===== config.mk =====
export PLATFORM = ihp-sg13g2
export DESIGN_NAME = snake_ctrl_flat
export DESIGN_NICKNAME = d
export VERILOG_FILES = /design/src/rtl/snake_ctrl_if.sv /design/src/rtl/snake_ctrl.sv /design/src/flat_wrapper.sv
export SDC_FILE = /design/constraint.sdc
export NUM_CORES = 1
export LEC_CHECK = 0
export BUFFER_PORTS_ARGS = -buffer_cell sg13g2_buf_1
export CORE_ASPECT_RATIO = 1.5
export CORE_MARGIN = 30
export CORE_UTILIZATION = 51
export DETAILED_ROUTE_END_ITERATION = 10
export PLACE_DENSITY = 0.79
export SLEW_MARGIN = 10
export SYNTH_ARGS = -nofsm -noshare
export SYNTH_HDL_FRONTEND = slang
export SYNTH_SLANG_ARGS = --single-unit

===== constraint.sdc =====
create_clock -name CLK -period 1.75 [get_ports CLK]
set_input_delay 0.175 -clock CLK [delete_from_list [all_inputs] [get_ports CLK]]
set_output_delay 0.175 -clock CLK [all_outputs]
set_load 0.02 [all_outputs]

===== src/rtl/snake_ctrl_if.sv =====
// Signal bundle between snake_ctrl and the input/timebase/food logic and the bitmap path.
interface snake_ctrl_if #(
  parameter int MAX_LEN = 64
);
  logic                    start;
  logic                    tick;
  logic                    dir_valid;
  logic [1:0]              dir_req;
  logic [3:0]              food_col;
  logic [3:0]              food_row;
  logic [MAX_LEN-1:0][3:0] col;
  logic [MAX_LEN-1:0][3:0] row;
  logic [6:0]              length;
  logic                    busy;
  logic                    ate;
  logic                    game_over;
  logic                    win;

  modport master (
    output start, tick, dir_valid, dir_req, food_col, food_row,
    input  col, row, length, busy, ate, game_over, win
  );

  modport slave (
    input  start, tick, dir_valid, dir_req, food_col, food_row,
    output col, row, length, busy, ate, game_over, win
  );
endinterface


===== src/rtl/snake_ctrl.sv =====
// Snake body sequencer: applies a move per tick, scans serially for self-collision,
// grows on food and reports game over / win.
module snake_ctrl #(
  parameter int MAX_LEN  = 64,
  parameter int INIT_LEN = 3
) (
  input  logic        CLK,
  input  logic        RESET_N,
  snake_ctrl_if.slave bus
);
  localparam int         IW     = $clog2(MAX_LEN);
  localparam logic [6:0] MAX_L  = 7'(MAX_LEN);
  localparam logic [6:0] INIT_L = 7'(INIT_LEN);

  typedef enum logic [2:0] {S_IDLE, S_WAIT, S_SCAN, S_MOVE, S_OVER} state_t;
  typedef enum logic [1:0] {D_RIGHT, D_LEFT, D_UP, D_DOWN} dir_t;
  typedef logic [MAX_LEN-1:0][3:0] coord_arr_t;

  function automatic coord_arr_t init_col();
    coord_arr_t v = '0;
    for (int i = 0; i < INIT_LEN; i++) v[i] = 4'(4 - i);
    return v;
  endfunction

  function automatic coord_arr_t init_row();
    coord_arr_t v = '0;
    for (int i = 0; i < INIT_LEN; i++) v[i] = 4'd4;
    return v;
  endfunction

  localparam coord_arr_t INIT_COL = init_col();
  localparam coord_arr_t INIT_ROW = init_row();

  state_t     r_state, w_next;
  coord_arr_t r_col, r_row;
  logic [6:0] r_len;
  dir_t       r_dir, r_pend;
  logic [3:0] r_nh_col, r_nh_row;
  logic       r_eat, r_ate, r_win;
  logic [IW-1:0] r_k, r_last;

  logic [3:0]    w_nh_col, w_nh_row;
  logic [IW-1:0] w_last;
  logic          w_wall, w_eat, w_hit, w_grow, w_restart, w_active, w_dir_ok;

  always_comb begin
    w_nh_col = r_col[0];
    w_nh_row = r_row[0];
    case (r_pend)
      D_RIGHT: w_nh_col = r_col[0] + 4'd1;
      D_LEFT:  w_nh_col = r_col[0] - 4'd1;
      D_UP:    w_nh_row = r_row[0] - 4'd1;
      default: w_nh_row = r_row[0] + 4'd1;
    endcase
  end

  assign w_wall = (w_nh_col == 4'd0) || (w_nh_col == 4'd9) ||
                  (w_nh_row == 4'd0) || (w_nh_row == 4'd9);
  assign w_eat  = (bus.food_col != 4'd0) && (w_nh_col == bus.food_col) &&
                  (w_nh_row == bus.food_row);
  // Without food the tail leaves its cell in the same move, so it is not scanned.
  assign w_last    = w_eat ? r_len[IW-1:0] - IW'(1) : r_len[IW-1:0] - IW'(2);
  assign w_hit     = (r_col[r_k] == r_nh_col) && (r_row[r_k] == r_nh_row);
  assign w_grow    = r_eat && (r_len < MAX_L);
  assign w_restart = bus.start && ((r_state == S_IDLE) || (r_state == S_OVER));
  assign w_active  = (r_state == S_WAIT) || (r_state == S_SCAN) || (r_state == S_MOVE);
  assign w_dir_ok  = bus.dir_valid && w_active && (bus.dir_req != (r_dir ^ 2'd1));

  // NOTE: w_next gets its default before the case, so every path assigns it and no latch forms.
  always_comb begin
    w_next = r_state;
    unique case (r_state)
      S_IDLE: if (bus.start) w_next = S_WAIT;
      S_WAIT: if (bus.tick) w_next = w_wall ? S_OVER : S_SCAN;
      S_SCAN: begin
        if (w_hit)              w_next = S_OVER;
        else if (r_k == r_last) w_next = S_MOVE;
      end
      S_MOVE: w_next = (w_grow && (r_len + 7'd1 == MAX_L)) ? S_OVER : S_WAIT;
      S_OVER: if (bus.start) w_next = S_WAIT;
      default: w_next = S_IDLE;
    endcase
  end

  // NOTE: non-blocking updates so every register here reads pre-edge values of the others.
  always_ff @(posedge CLK or negedge RESET_N) begin
    if (!RESET_N) begin
      // NOTE: the segment arrays are visible to the display, so they reset like any other register.
      r_state  <= S_IDLE;
      r_col    <= INIT_COL;
      r_row    <= INIT_ROW;
      r_len    <= INIT_L;
      r_dir    <= D_RIGHT;
      r_pend   <= D_RIGHT;
      r_nh_col <= 4'd0;
      r_nh_row <= 4'd0;
      r_eat    <= 1'b0;
      r_k      <= '0;
      r_last   <= '0;
      r_ate    <= 1'b0;
      r_win    <= 1'b0;
    end else begin
      r_state <= w_next;
      r_ate   <= 1'b0;
      if (w_restart) begin
        r_col  <= INIT_COL;
        r_row  <= INIT_ROW;
        r_len  <= INIT_L;
        r_dir  <= D_RIGHT;
        r_pend <= D_RIGHT;
        r_win  <= 1'b0;
      end else begin
        if (w_dir_ok) r_pend <= dir_t'(bus.dir_req);
        case (r_state)
          S_WAIT: if (bus.tick) begin
            r_dir    <= r_pend;
            r_nh_col <= w_nh_col;
            r_nh_row <= w_nh_row;
            r_eat    <= w_eat;
            r_k      <= '0;
            r_last   <= w_last;
          end
          S_SCAN: r_k <= r_k + IW'(1);
          S_MOVE: begin
            r_col <= {r_col[MAX_LEN-2:0], r_nh_col};
            r_row <= {r_row[MAX_LEN-2:0], r_nh_row};
            if (w_grow) begin
              r_len <= r_len + 7'd1;
              r_ate <= 1'b1;
              if (r_len + 7'd1 == MAX_L) r_win <= 1'b1;
            end else if (!r_eat) begin
              r_col[r_len[IW-1:0]] <= 4'd0;
              r_row[r_len[IW-1:0]] <= 4'd0;
            end
          end
          default: ;
        endcase
      end
    end
  end

  assign bus.col       = r_col;
  assign bus.row       = r_row;
  assign bus.length    = r_len;
  assign bus.busy      = (r_state == S_SCAN) || (r_state == S_MOVE);
  assign bus.ate       = r_ate;
  assign bus.game_over = (r_state == S_OVER);
  assign bus.win       = r_win;
endmodule


===== src/flat_wrapper.sv =====
// flat-port wrapper written by rule: the top's interface ports become plain ports
module snake_ctrl_flat 
#(
  parameter int MAX_LEN  = 64,
  parameter int INIT_LEN = 3
)
  (CLK, RESET_N, bus_start, bus_tick, bus_dir_valid, bus_dir_req, bus_food_col, bus_food_row, bus_col, bus_row, bus_length, bus_busy, bus_ate, bus_game_over, bus_win);
  snake_ctrl_if #(.MAX_LEN(MAX_LEN)) bus_i ();
  input  logic CLK;
  input  logic RESET_N;
  input wire logic [$bits(bus_i.start)-1:0] bus_start;
  input wire logic [$bits(bus_i.tick)-1:0] bus_tick;
  input wire logic [$bits(bus_i.dir_valid)-1:0] bus_dir_valid;
  input wire logic [$bits(bus_i.dir_req)-1:0] bus_dir_req;
  input wire logic [$bits(bus_i.food_col)-1:0] bus_food_col;
  input wire logic [$bits(bus_i.food_row)-1:0] bus_food_row;
  output wire logic [$bits(bus_i.col)-1:0] bus_col;
  output wire logic [$bits(bus_i.row)-1:0] bus_row;
  output wire logic [$bits(bus_i.length)-1:0] bus_length;
  output wire logic [$bits(bus_i.busy)-1:0] bus_busy;
  output wire logic [$bits(bus_i.ate)-1:0] bus_ate;
  output wire logic [$bits(bus_i.game_over)-1:0] bus_game_over;
  output wire logic [$bits(bus_i.win)-1:0] bus_win;
  assign bus_i.start = bus_start;
  assign bus_i.tick = bus_tick;
  assign bus_i.dir_valid = bus_dir_valid;
  assign bus_i.dir_req = bus_dir_req;
  assign bus_i.food_col = bus_food_col;
  assign bus_i.food_row = bus_food_row;
  assign bus_col = bus_i.col;
  assign bus_row = bus_i.row;
  assign bus_length = bus_i.length;
  assign bus_busy = bus_i.busy;
  assign bus_ate = bus_i.ate;
  assign bus_game_over = bus_i.game_over;
  assign bus_win = bus_i.win;
  snake_ctrl #(.MAX_LEN(MAX_LEN), .INIT_LEN(INIT_LEN)) u_core (.CLK(CLK), .RESET_N(RESET_N), .bus(bus_i));
endmodule

Yosys cells after proc, flatten, opt, wreduce, memory -nomap -nowiden
Cells that the tools add are included.

cells by class
  multiplexer cells = 41
  equal/unequal tests = 18
  reductions and logical operators = 36
  add/subtract/negate cells = 8
  bitwise logic cells = 5
  $lt $le $gt $ge = 4

operators with widths
  operator               number
  $mux W256              8
  $and A256 B256 Y256    2
  $not A256 Y256         1
  $bmux W4 S6            2
  $demux W4 S6           1
  $mux W7                3
  $mux W3                6
  $eq A4 B4 Y1           4
  $pmux W4 S2            2
  $lt A6 B7 Y1 const B   2
  $reduce_bool A2 Y1     7
  $mux W4                3
  $mux W6                2
  $pmux W3 S4            1
  $pmux W6 S2            1
  $reduce_and A3 Y1      4
  $mux W2                5
  $logic_and A1 B1 Y1    9
  $add A4 B1 Y4 const B  2
  $eq A4 B4 Y1 const B   2
  $logic_not A4 Y1       2
  $sub A4 B1 Y4 const B  2
  $add A7 B1 Y7 const B  1
  $eq A7 B7 Y1 const B   1
  23 further kinds       39

word-level totals
  register bits after elaboration = 549
  word-level logic and storage cells = 251
  input bits = 15

Longest topological paths before layout
Gate-level depths: netlist (run 1).

  word-level depth = 10
  mapped depth = 12
  mapped depth without buffers = 9

Worst setup path after synthesis (run 1)
No wires, ideal clock.

  kind = register to register
  start = register u_core.r_k[0]
  end = register u_core.r_state[2]
  data arrival time = 1544 ps
  library setup time = 117 ps
  stages on the path, launching flop included = 12
  period minus slack after synthesis = 1661 ps
  path slack = 89 ps
  cell sequence = dfrbpq_1 > buf_16 > buf_16 > mux4_1 > mux2_1 > and3_1 > nor4_1 > xnor2_1 > nor4_2 > o21ai_1 > nor4_2 > a21o_1

between the ends
  longest elaborated chain between the ends = 6
  elaborated cells between the ends (all ways) = 12
  those cells by class = eq/ne: 4; mux: 6; reduce/logical: 2

RTL lines
  what                                              RTL line           RTL
  from (decl)                                       snake_ctrl.sv:40   logic [IW-1:0] r_k, r_last;
  from (signal assigned)                            snake_ctrl.sv:123  S_SCAN: r_k <= r_k + IW'(1);
  $bmux W4 S6                                       snake_ctrl.sv:63   assign w_hit = (r_col[r_k] == r_nh_col) && (r_row[r_k] == r_nh_row);
  $mux W4 (not written as such)                     snake_ctrl.sv:63
  $eq A4 B4 Y1                                      snake_ctrl.sv:63
  $logic_and A1 B1 Y1                               snake_ctrl.sv:63
  $mux W3 or $ne A3 B1 Y1 (tied branches)           -
  $pmux W3 S4 or $reduce_and A3 Y1 (tied branches)  -
  to (signal assigned)                              snake_ctrl.sv:103  r_state <= w_next;
  to (decl)                                         snake_ctrl.sv:34   state_t r_state, w_next;

Parallel ways exist; a longest one is shown, timed or not. The select of a mux whose other input is x is not followed.
A chain may end at the register's enable or synchronous reset.

Final worst setup path (run 1)
  start = register u_core.r_k[0]
  end = register u_core.r_state[0]

Same word-level chain as after synthesis.

==> results of run 1 <==
cell type report:
cell class	count	area [sq um]
Sequential cell	549	26900
Timing Repair Buffer	1153	9750
Multi-Input combinational cell	1166	15900
Clock buffer	98	4420
Fill cell	4280	34200
Inverter	538	2940
power groups by stage:
| stage | Combinational (mW) | Sequential, mW | Clock, mW |
|---|---|---|---|
| 6_report | 9.25 | 17.8 | 12.1 |
| 5_1_grt | 9.63 | 17.8 | 12.4 |
| 3_3_place_gp | 8.41 | 17.9 | 0 |
| 2_1_floorplan | 6.33 | 17.8 | 0 |
| 4_1_cts | 8.87 | 17.8 | 12.0 |
| 3_5_place_dp | 8.61 | 17.9 | 0 |
worst max-delay path, cell delays in order (launching register included):
cell and delay, ns:
dfrbpq_2 0.20, buf_8 0.10, buf_8 0.09, buf_4 0.11
or2_2 0.10, buf_1 0.09, buf_1 0.09, nor2_2 0.04
nor4_2 0.15, a221oi_1 0.14, xnor2_1 0.14, nor4_2 0.15
o21ai_1 0.13, nor4_2 0.22, buf_1 0.12, o21ai_1 0.05
kinds of logic after synthesis:
logic type,count (synthesis)
buf+inv,772
compound gates,661
flops,549
simple gates,269
mux,192
xor+xnor,44
final timing paths:
kind	startpoint	to	slack, ns	cells past startpoint
min in group asynchronous	RESET_N	u_core.bus.row[83]	0.63	2
setup / recovery	u_core.r_k[0]	u_core.r_state[0]	-0.28	15
max in group asynchronous	RESET_N	u_core.bus.col[140]	0.67	4
setup reg to reg	u_core.r_k[0]	u_core.r_state[0]	-0.28	15
hold reg to reg	u_core.bus.win	u_core.bus.win	0.30	2
hold / removal	bus_dir_req[1]	u_core.r_pend[1]	0.14	3
metrics by stage:
stage,setup WS (ns),hold WS [ns],area (sq um),setup TNS [ns]
3_5_place_dp,-0.617,0.296,54900,-1.89
6_report,-0.282,0.140,59900,-0.834
2_1_floorplan,0.0890,0.270,48500,0
4_1_cts,-0.243,0.106,59600,-0.592
3_3_place_gp,-0.238,0.286,54900,-0.617
5_1_grt,-0.419,0.0863,59900,-1.84
routing by layer:
metal,track usage [%],wire [um],up-vias
Metal1,-,-,11300
Metal2,35.0,70600,12600
Metal3,23.5,72300,2020
Metal4,2.52,18600,87
Metal5,0.177,995,-
sequential cells by signal (all words and copies together), names as in the netlist:
signal / flops
u_core.bus.row: 256
u_core.r_dir: 2
u_core.r_eat: 1
u_core.bus.length: 7
u_core.r_state: 3
u_core.r_pend: 2
u_core.r_nh_row: 4
u_core.r_last: 6
u_core.r_nh_col: 4
u_core.bus.col: 256
u_core.r_k: 6
u_core.bus.ate: 1
u_core.bus.win: 1
placed cells by master (no fill, tap or decap), drive strengths merged, types with 27 or more instances in the layout:
cell type	count
mux4	112
a21oi	84
nor2	82
xnor2	27
dfrbpq	549
inv	538
o21ai	43
buf	1251
mux2	80
nand2	57
a22oi	520
repair_timing:
| action | CTS | global route |
|---|---|---|
| setup buffers | 13 | 23 |
| gates resized for setup | 23 | 17 |
| pin swaps | 12 | 22 |
| setup endpoints to repair | 8 | 23 |
==> flow_metrics.py, run 1 <==
metrics = {
    "run_status": {
        "outcome": "complete, but fails checks",
        "violations": "fanout limit, setup timing",
    },
    "timing": {
        "slew_viol_final": 0,
        "max_freq_ghz": 0.492,
        "finalClockSkew_ns": 0.0224,
        "tightest_slew_ns": 0.578,
        "setup_viol_count_final": 4,
        "drv_fanout": 1,
        "relSlewSlack_pct": 76.9,
        "setup_slack_ns": -0.282,
        "final_hold_viol_count": 0,
        "grt_setup_unrepaired": "yes",
        "fin_crit_sh_pct": 116,
        "min_period_ns": 2.03,
    },
    "synth": {
        "syn_nets": 2502,
        "synth_cell_type_count": 39,
        "yosysMostFrequentCell": "dfrbpq_1",
        "synth_top_area_cell": "dfrbpq_1",
        "synth_xor_area_share_pct": 1.32,
        "ys_top_cells_by_count": "dfrbpq_1 (549), inv_1 (533), a22oi_1 (520), buf_1 (129), mux4_1 (112)",
        "synth_comb_area_leader": "compound AO/OA/AOI/OAI gates",
        "yosys_most_used_dff": "dfrbpq_1",
        "synth_area_per_cell_sq_um": 19.5,
        "ys_ff_latch": 549,
        "synthCells": 2487,
        "seq_area_frac_synth_pct": 55.5,
        "synthMuxAreaShare_pct": 11.8,
        "syn-cell-area_sq_mm": 0.0485,
        "synth_compound_area_share_pct": 14.4,
        "synth_area_leaders": "dfrbpq_1 (55%), a22oi_1 (12%), mux4_1 (8.8%)",
        "synth_top_area_share_pct": 55.5,
        "yosys.area_share.simple_pct": 4.95,
        "yosys_warnings": 1,
    },
    "grt": {
        "antenna_found_initial": 0,
        "grt_pass1_vias": 24400,
        "grt_usage_pct": 14.9,
        "grt_pass1_wl_mm": 224,
        "grt_max_degree": 17,
        "overflow": 0,
    },
    "power": {
        "p_leak_nw": 2600,
        "combPwrFrac_pct": 23.7,
        "power_mw": 39.1,
        "power.density_mw_per_mm2": 653,
        "power.internal_mw": 29.9,
        "p_seq_share_pct": 45.5,
        "swShare_pct": 23.5,
        "p_sw_mw": 9.19,
        "p_clk_share_pct": 30.8,
        "ir_worst_vdd_mv": 10.9,
    },
    "finish": {
        "areaGrowthSynthToFinish_pct": 23.5,
        "finalCoreUtilization_pct": 63.6,
        "diodes": 0,
        "drive_gt1_share_pct": 8.13,
        "nets": 3509,
        "final_cells": 3504,
    },
    "setup_path": {
        "arrival_ns": 2.24,
        "cp-end-kind": "flop",
        "critPathMaxFanout": 8,
        "critPathLaunchType": "flop",
        "path_class": "reg2reg",
        "worstPathRequired_ns": 1.96,
    },
    "routing": {
        "drt-wirelength-per-cell_um": 46.4,
        "drc_errors": 0,
        "first_iter_violations": 2888,
        "first_pass_iters": 4,
        "wirelength_mm": 162,
        "vias_per_cell": 7.40,
        "vias": 25900,
        "drt.antenna.violating_nets": 0,
    },
    "cts": {
        "clock_path_buffers": 3,
        "root_buffer": "buf_16",
        "htreeDepth": 4,
        "clk_pin_slew_ns": 0.03,
        "insertion_delay_ns": 0.34,
        "cts_tree": "done",
        "hold_buffers": 0,
        "clock_sink_count": 549,
        "cts_buffers": 86,
    },
    "floorplan": {
        "row_count": 99,
        "core_area_sq_mm": 0.0941,
        "n_tap_cell": 0,
        "pin_count": 538,
        "die_area_sq_mm": 0.136,
        "initial_core_util_pct": 51.5,
        "fp.dieW_um": 312,
        "die_h_um": 438,
    },
    "placed_design": {
        "numPortBuffers": 537,
        "gp_congestion": 0.628,
        "dp_hpwl_mm": 130,
        "placedCellCount": 3370,
    },
    "worst_hold_path": {
        "hp-class": "in2reg",
    },
    "job": {
        "max_cap_violations": 0,
    },
}
(Power assumes the default switching activity.)
==> run 2, diff against run 1 <==
--- a/config.mk
+++ b/config.mk
@@ -5,12 +5,13 @@
 export SDC_FILE = /design/constraint.sdc
 export NUM_CORES = 1
 export LEC_CHECK = 0
+export ABC_AREA = 1
 export BUFFER_PORTS_ARGS = -buffer_cell sg13g2_buf_1
 export CORE_ASPECT_RATIO = 1.5
 export CORE_MARGIN = 30
 export CORE_UTILIZATION = 51
 export DETAILED_ROUTE_END_ITERATION = 10
-export PLACE_DENSITY = 0.79
+export PLACE_DENSITY = 0.78
 export SLEW_MARGIN = 10
 export SYNTH_ARGS = -nofsm -noshare
 export SYNTH_HDL_FRONTEND = slang
==> flow_metrics.py, run 2 <==
metrics = {
    "timing": {
        "drv_fanout": 1,
        "slew_viol_final": 0,
        "finalClockSkew_ns": 0.0112,
        "min_period_ns": 1.98,
        "timing.hold.ws_ns": 0.0952,
        "fin_crit_sh_pct": 113,
        "tightest_slew_ns": 0.575,
        "final_hold_viol_count": 0,
        "setup_viol_count_final": 3,
        "grt_setup_unrepaired": "yes",
        "relSlewSlack_pct": 77.1,
        "max_freq_ghz": 0.504,
        "setup_slack_ns": -0.234,
    },
    "synth": {
        "synth_top_area_cell": "dfrbpq_1",
        "synth_cell_type_count": 32,
        "ys_top_cells_by_count": "nand2_1 (736), o21ai_1 (618), dfrbpq_1 (549), inv_1 (431), nand3_1 (392)",
        "yosys_most_used_dff": "dfrbpq_1",
        "synth_area_leaders": "dfrbpq_1 (52%), o21ai_1 (11%), nand2_1 (10%)",
        "syn_nets": 3483,
        "seq_area_frac_synth_pct": 52.3,
        "ys_ff_latch": 549,
        "synth_area_per_cell_sq_um": 14.8,
        "synthCells": 3468,
        "synth_top_area_share_pct": 52.3,
        "yosys_warnings": 1,
        "syn-cell-area_sq_mm": 0.0514,
        "yosysMostFrequentCell": "nand2_1",
    },
    "power": {
        "swShare_pct": 29.0,
        "p_seq_share_pct": 41.7,
        "p_leak_nw": 2680,
        "power.density_mw_per_mm2": 683,
        "power.internal_mw": 30.9,
        "p_sw_mw": 12.6,
        "combPwrFrac_pct": 30.7,
        "p_clk_share_pct": 27.6,
        "ir_worst_vdd_mv": 41.6,
    },
    "grt": {
        "antenna_found_initial": 0,
        "grt_pass1_vias": 27400,
        "grt_max_degree": 17,
        "grt_usage_pct": 14.7,
        "overflow": 0,
        "grt_pass1_wl_mm": 235,
    },
    "finish": {
        "mostFrequentLayoutCell": "buf_1",
        "post-route-cell-area_sq_mm": 0.0638,
        "areaGrowthSynthToFinish_pct": 24.2,
        "finalCoreUtilization_pct": 64.0,
        "fillers": 5005,
        "mostFrequentLayoutCells": "buf_1 (877), nand2_1 (731), o21ai_1 (618), dfrbpq_1 (543), inv_1 (431)",
        "drive_gt1_share_pct": 11.0,
        "diodes": 0,
        "nets": 4471,
    },
    "setup_path": {
        "critPathSlowestCell": "dfrbpq_2",
        "path_depth": 20,
        "path_class": "reg2reg",
        "path_cells": "buf_2, buf_8, buf_8, buf_2, nand2_1, nand3_1, nand3_1, nand3_1, nand3_1, nand3_1, buf_4, nand3_1, nand2_2, nand2_2, nor2_2, nand2_2, nand3_1, nand2_2, nand2_2, nand2_1",
        "critPathMaxStageDelay_ns": 0.23,
        "critPathLaunchType": "flop",
        "worst-path-buf-inv": 5,
        "cp-end-kind": "flop",
        "cpMostUsedCell": "nand3_1",
        "critPathMaxFanout": 8,
        "r2r_cells": 20,
        "worstPathRequired_ns": 1.96,
        "arrival_ns": 2.20,
        "crit_family": "simple AND/OR/NAND/NOR gates",
    },
    "placed_design": {
        "dpl_cell_area_sq_mm": 0.0588,
        "gp_congestion": 0.601,
        "dp_hpwl_mm": 136,
        "numPortBuffers": 537,
    },
    "worst_hold_path": {
        "hp-class": "in2reg",
        "hold_depth": 3,
    },
    "cts": {
        "cts_tree": "done",
        "clock_path_buffers": 3,
        "clk_pin_slew_ns": 0.03,
        "cts_buffers": 86,
        "insertion_delay_ns": 0.33,
        "root_buffer": "buf_16",
        "clock_sink_count": 549,
        "htreeDepth": 4,
    },
    "floorplan": {
        "fp.dieW_um": 319,
        "row_count": 102,
        "core_area_sq_mm": 0.0998,
        "die_area_sq_mm": 0.143,
        "initial_core_util_pct": 51.5,
        "n_tap_cell": 0,
        "die_h_um": 449,
        "pin_count": 538,
    },
    "run_status": {
        "outcome": "complete, but fails checks",
        "violations": "fanout limit, setup timing",
    },
    "routing": {
        "first_iter_violations": 2314,
        "drt-wirelength-per-cell_um": 37.5,
        "vias_per_cell": 6.54,
        "drt.antenna.violating_nets": 0,
        "drc_errors": 0,
        "first_pass_iters": 5,
        "vias": 29200,
        "wirelength_mm": 168,
    },
    "job": {
        "max_cap_violations": 0,
    },
}
-- run 2: cells by family after synthesis --
group	synth area share, %
and+or+nand+nor	22.0
AOI/OAI and AO/OA	14.6
buffers and inverters	10.5
DFF	52.3
xor gates and xnor gates	0.536
muxes	0.0353
-- run 2: stage by stage --
step	setup TNS, ns	cells	power [mW]	setup WS [ns]
final	-0.656	4466	43.6	-0.234
after global placement	-0.619	4334	30.7	-0.227
after floorplan	0	3468	25.8	0.143
after CTS	-0.492	4444	43.0	-0.182
after global routing	-1.14	4466	44.9	-0.349
after detailed placement	-1.17	4337	30.9	-0.379
-- run 2: what timing repair did --
action | 4_1_cts | 5_1_grt
setup endpoints to repair | 7 | 65
pin swaps | 21 | 22
resized for setup | 28 | 17
endpoints found under the hold margin | 2 | 0
hold buffers | 2 | 0
setup buffers | 10 | 22
-- run 2: power groups by stage --
| stage | clock network [mW] | registers [mW] | logic, mW |
|---|---|---|---|
| 2_1_floorplan | 0 | 18.2 | 7.59 |
| 3_3_place_gp | 0 | 18.3 | 12.4 |
| 3_5_place_dp | 0 | 18.3 | 12.6 |
| 4_1_cts | 12.0 | 18.2 | 12.8 |
| 5_1_grt | 12.4 | 18.2 | 14.3 |
| 6_report | 12.0 | 18.2 | 13.4 |
-- run 2: per-layer routing --
metal / track usage, % / vias to the layer above / routed length [um]
Metal5: 0.0666 / - / 611
Metal4: 1.85 / 32 / 15200
Metal3: 23.3 / 1721 / 75300
Metal2: 34.9 / 13800 / 76400
Metal1: - / 13700 / -
-- run 2: final timing paths --
| kind | slack, ns | startpoint | to |
|---|---|---|---|
| setup / recovery | -0.23 | u_core.r_k[0] | u_core.r_state[2] |
| hold / removal | 0.1 | bus_tick | u_core.r_state[0] |
| setup reg to reg | -0.23 | u_core.r_k[0] | u_core.r_state[2] |
| hold reg to reg | 0.30 | u_core.bus.row[113] | u_core.bus.row[113] |
| max in group asynchronous | 0.64 | RESET_N | u_core.bus.col[106] |
| min in group asynchronous | 0.62 | RESET_N | u_core.bus.col[12] |
-- run 2: worst register-to-register path, stage by stage (launching register included) --
cell and delay, ns:
dfrbpq_2 0.23, buf_2 0.14, buf_8 0.11, buf_8 0.08, buf_2 0.10, nand2_1 0.07, nand3_1 0.06, nand3_1 0.11
nand3_1 0.08, nand3_1 0.12, nand3_1 0.08, buf_4 0.12, nand3_1 0.11, nand2_2 0.06, nand2_2 0.05, nor2_2 0.08
nand2_2 0.05, nand3_1 0.08, nand2_2 0.07, nand2_2 0.03, nand2_1 0.05
-- run 2: area by class of cell --
cell class | count | area, sq um | share of cell area (%)
Sequential cell | 549 | 26900 | 42.1
Inverter | 442 | 2450 | 3.83
Multi-Input combinational cell | 2224 | 19200 | 30.0
Clock buffer | 98 | 4420 | 6.93
Timing Repair Buffer | 1153 | 10900 | 17.0
==> run 3, diff against run 2 <==
--- a/config.mk
+++ b/config.mk
@@ -7,11 +7,13 @@
 export LEC_CHECK = 0
 export ABC_AREA = 1
 export BUFFER_PORTS_ARGS = -buffer_cell sg13g2_buf_1
-export CORE_ASPECT_RATIO = 1.5
+export CORE_ASPECT_RATIO = 2
 export CORE_MARGIN = 30
-export CORE_UTILIZATION = 51
+export CORE_UTILIZATION = 52
+export CTS_BUF_LIST = sg13g2_buf_8
 export DETAILED_ROUTE_END_ITERATION = 10
-export PLACE_DENSITY = 0.78
+export MAX_ROUTING_LAYER = Metal4
+export PLACE_DENSITY = 0.79
 export SLEW_MARGIN = 10
 export SYNTH_ARGS = -nofsm -noshare
 export SYNTH_HDL_FRONTEND = slang
==> flow_metrics.py, run 3 (synthesis gave the netlist of run 2 again) <==
metrics = {
    "floorplan": {
        "row_count": 117,
        "fp.dieW_um": 282,
        "die_h_um": 505,
        "die_area_sq_mm": 0.142,
        "initial_core_util_pct": 52.4,
        "core_area_sq_mm": 0.0981,
        "n_tap_cell": 0,
        "pin_count": 538,
    },
    "routing": {
        "drt-wirelength-per-cell_um": 38.2,
        "wirelength_mm": 172,
        "drt.antenna.violating_nets": 0,
        "drc_errors": 0,
        "vias": 29900,
        "vias_per_cell": 6.65,
        "first_iter_violations": 2599,
        "first_pass_iters": 5,
    },
    "timing": {
        "fin_crit_sh_pct": 115,
        "tightest_slew_ns": 0.494,
        "min_period_ns": 2.01,
        "slew_viol_final": 0,
        "finalClockSkew_ns": 0.0200,
        "relSlewSlack_pct": 80.3,
        "setup_viol_count_final": 3,
        "final_hold_viol_count": 0,
        "fin_tns_setup_ns": -0.752,
        "drv_fanout": 1,
        "grt_setup_unrepaired": "yes",
        "max_freq_ghz": 0.498,
        "setup_slack_ns": -0.257,
    },
    "grt": {
        "antenna_found_initial": 0,
        "grt_pass1_wl_mm": 241,
        "grt_usage_pct": 21.1,
        "overflow": 0,
        "grt_max_degree": 17,
        "grt_pass1_vias": 27800,
    },
    "setup_path": {
        "critPathMaxFanout": 8,
        "critPathLaunchType": "flop",
        "worstPathRequired_ns": 2.00,
        "cp-end-kind": "flop",
        "timing.rr.end": "u_core.r_state[0]",
        "path_class": "reg2reg",
        "arrival_ns": 2.26,
        "reg2reg_slack_ns": -0.26,
        "r2r_start": "u_core.r_k[0]",
        "r2r_cells": 18,
    },
    "placed_design": {
        "gp_congestion": 0.729,
        "dp_hpwl_mm": 141,
        "dpl_cell_area_sq_mm": 0.0590,
        "numPortBuffers": 537,
    },
    "cts": {
        "clock_sink_count": 549,
        "insertion_delay_ns": 0.38,
        "cts_buffers": 86,
        "cts_tree": "done",
        "clock_path_buffers": 3,
        "htreeDepth": 4,
        "clk_pin_slew_ns": 0.04,
        "root_buffer": "buf_8",
    },
    "run_status": {
        "violations": "fanout limit, setup timing",
        "outcome": "complete, but fails checks",
    },
    "power": {
        "power_mw": 39.4,
        "power.density_mw_per_mm2": 637,
        "ir_worst_vdd_mv": 17.9,
        "p_leak_nw": 2610,
    },
    "finish": {
        "nets": 4511,
        "post-route-cell-area_sq_mm": 0.0619,
        "areaGrowthSynthToFinish_pct": 20.4,
        "drive_gt1_share_pct": 11.3,
        "mostFrequentLayoutCell": "buf_1",
        "mostFrequentLayoutCells": "buf_1 (899), nand2_1 (735), o21ai_1 (618), dfrbpq_1 (543), inv_1 (429)",
        "diodes": 0,
        "finalCoreUtilization_pct": 63.1,
    },
    "worst_hold_path": {
        "worstHoldStart": "bus_start",
        "hp-class": "in2reg",
        "hold_depth": 3,
        "worstHoldEndpoint": "u_core.r_state[1]",
    },
    "job": {
        "max_cap_violations": 0,
    },
}
==> run 3: cell types whose count changed in the layout (fill, tap and decap cells not counted), moves of 13 or more <==
| cell | change |
|---|---|
| buf_1 | +22 |
| buf_16 | -100 |
| buf_2 | +13 |
| buf_4 | +16 |
| buf_8 | +88 |
==> run 3: worst max path at each step <==
stage / start / to / slack, ns / depth (start not counted)
5_1_grt: u_core.r_k[0] / u_core.r_state[0] / -0.38 / 17
4_1_cts: u_core.r_k[0] / u_core.r_state[0] / -0.22 / 20
6_report: u_core.r_k[0] / u_core.r_state[0] / -0.26 / 18
3_3_place_gp: u_core.r_k[0] / u_core.r_state[2] / -0.35 / 18
3_5_place_dp: u_core.r_k[0] / u_core.r_state[0] / -0.35 / 18
2_1_floorplan: u_core.r_k[1] / u_core.r_state[2] / 0.14 / 22
==> run 3: worst max-delay path: stages (launching register included) <==
cell	delay [ns]
dfrbpq_2	0.26
buf_16	0.12
buf_4	0.12
buf_2	0.12
a21oi_1	0.08
o21ai_1	0.06
nand3_1	0.12
nand2_1	0.08
nand3_1	0.17
nand3_1	0.10
buf_4	0.12
nand3_1	0.07
nand2_1	0.07
nand2_2	0.06
nor2_2	0.07
nand2_2	0.06
nand3_1	0.07
nand3_1	0.10
nand2_1	0.05
==> run 3: metrics by stage <==
stage                     setup WS [ns]  hold slack (ns)  cells
after CTS                        -0.224          0.00190   4494
after floorplan                   0.143            0.271   3468
after global placement           -0.355            0.285   4386
after global routing             -0.379           0.0577   4506
after detailed placement         -0.353            0.289   4388
final                            -0.257            0.101   4506
==> run 3: layout make-up <==
type                            count  area, sq um
Timing Repair Buffer             1193        11100
Inverter                          442         2450
Multi-Input combinational cell   2224        19200
Sequential cell                   549        26900
Clock buffer                       98         2310
Fill cell                        5121        36200
==> run 3: timing repair <==
action	4_1_cts	5_1_grt
setup buffers	11	12
resized for setup	34	16
pin swaps	27	16
setup endpoints to repair	14	72
hold buffers	2	1
endpoints found under the hold margin	2	1
==> run 3: power by group <==
part / internal [mW] / total [mW] / switching, mW
Sequential: 17.7 / 18.1 / 0.398
Clock: 4.11 / 7.42 / 3.31
Combinational: 5.21 / 13.9 / 8.64
==> run 3: per-layer routing <==
metal	track usage [%]	share of wire, %	wire (um)
Metal5	-	0	0
Metal4	4.19	14	23500
Metal3	21.2	40	69100
Metal2	38.0	46	79400
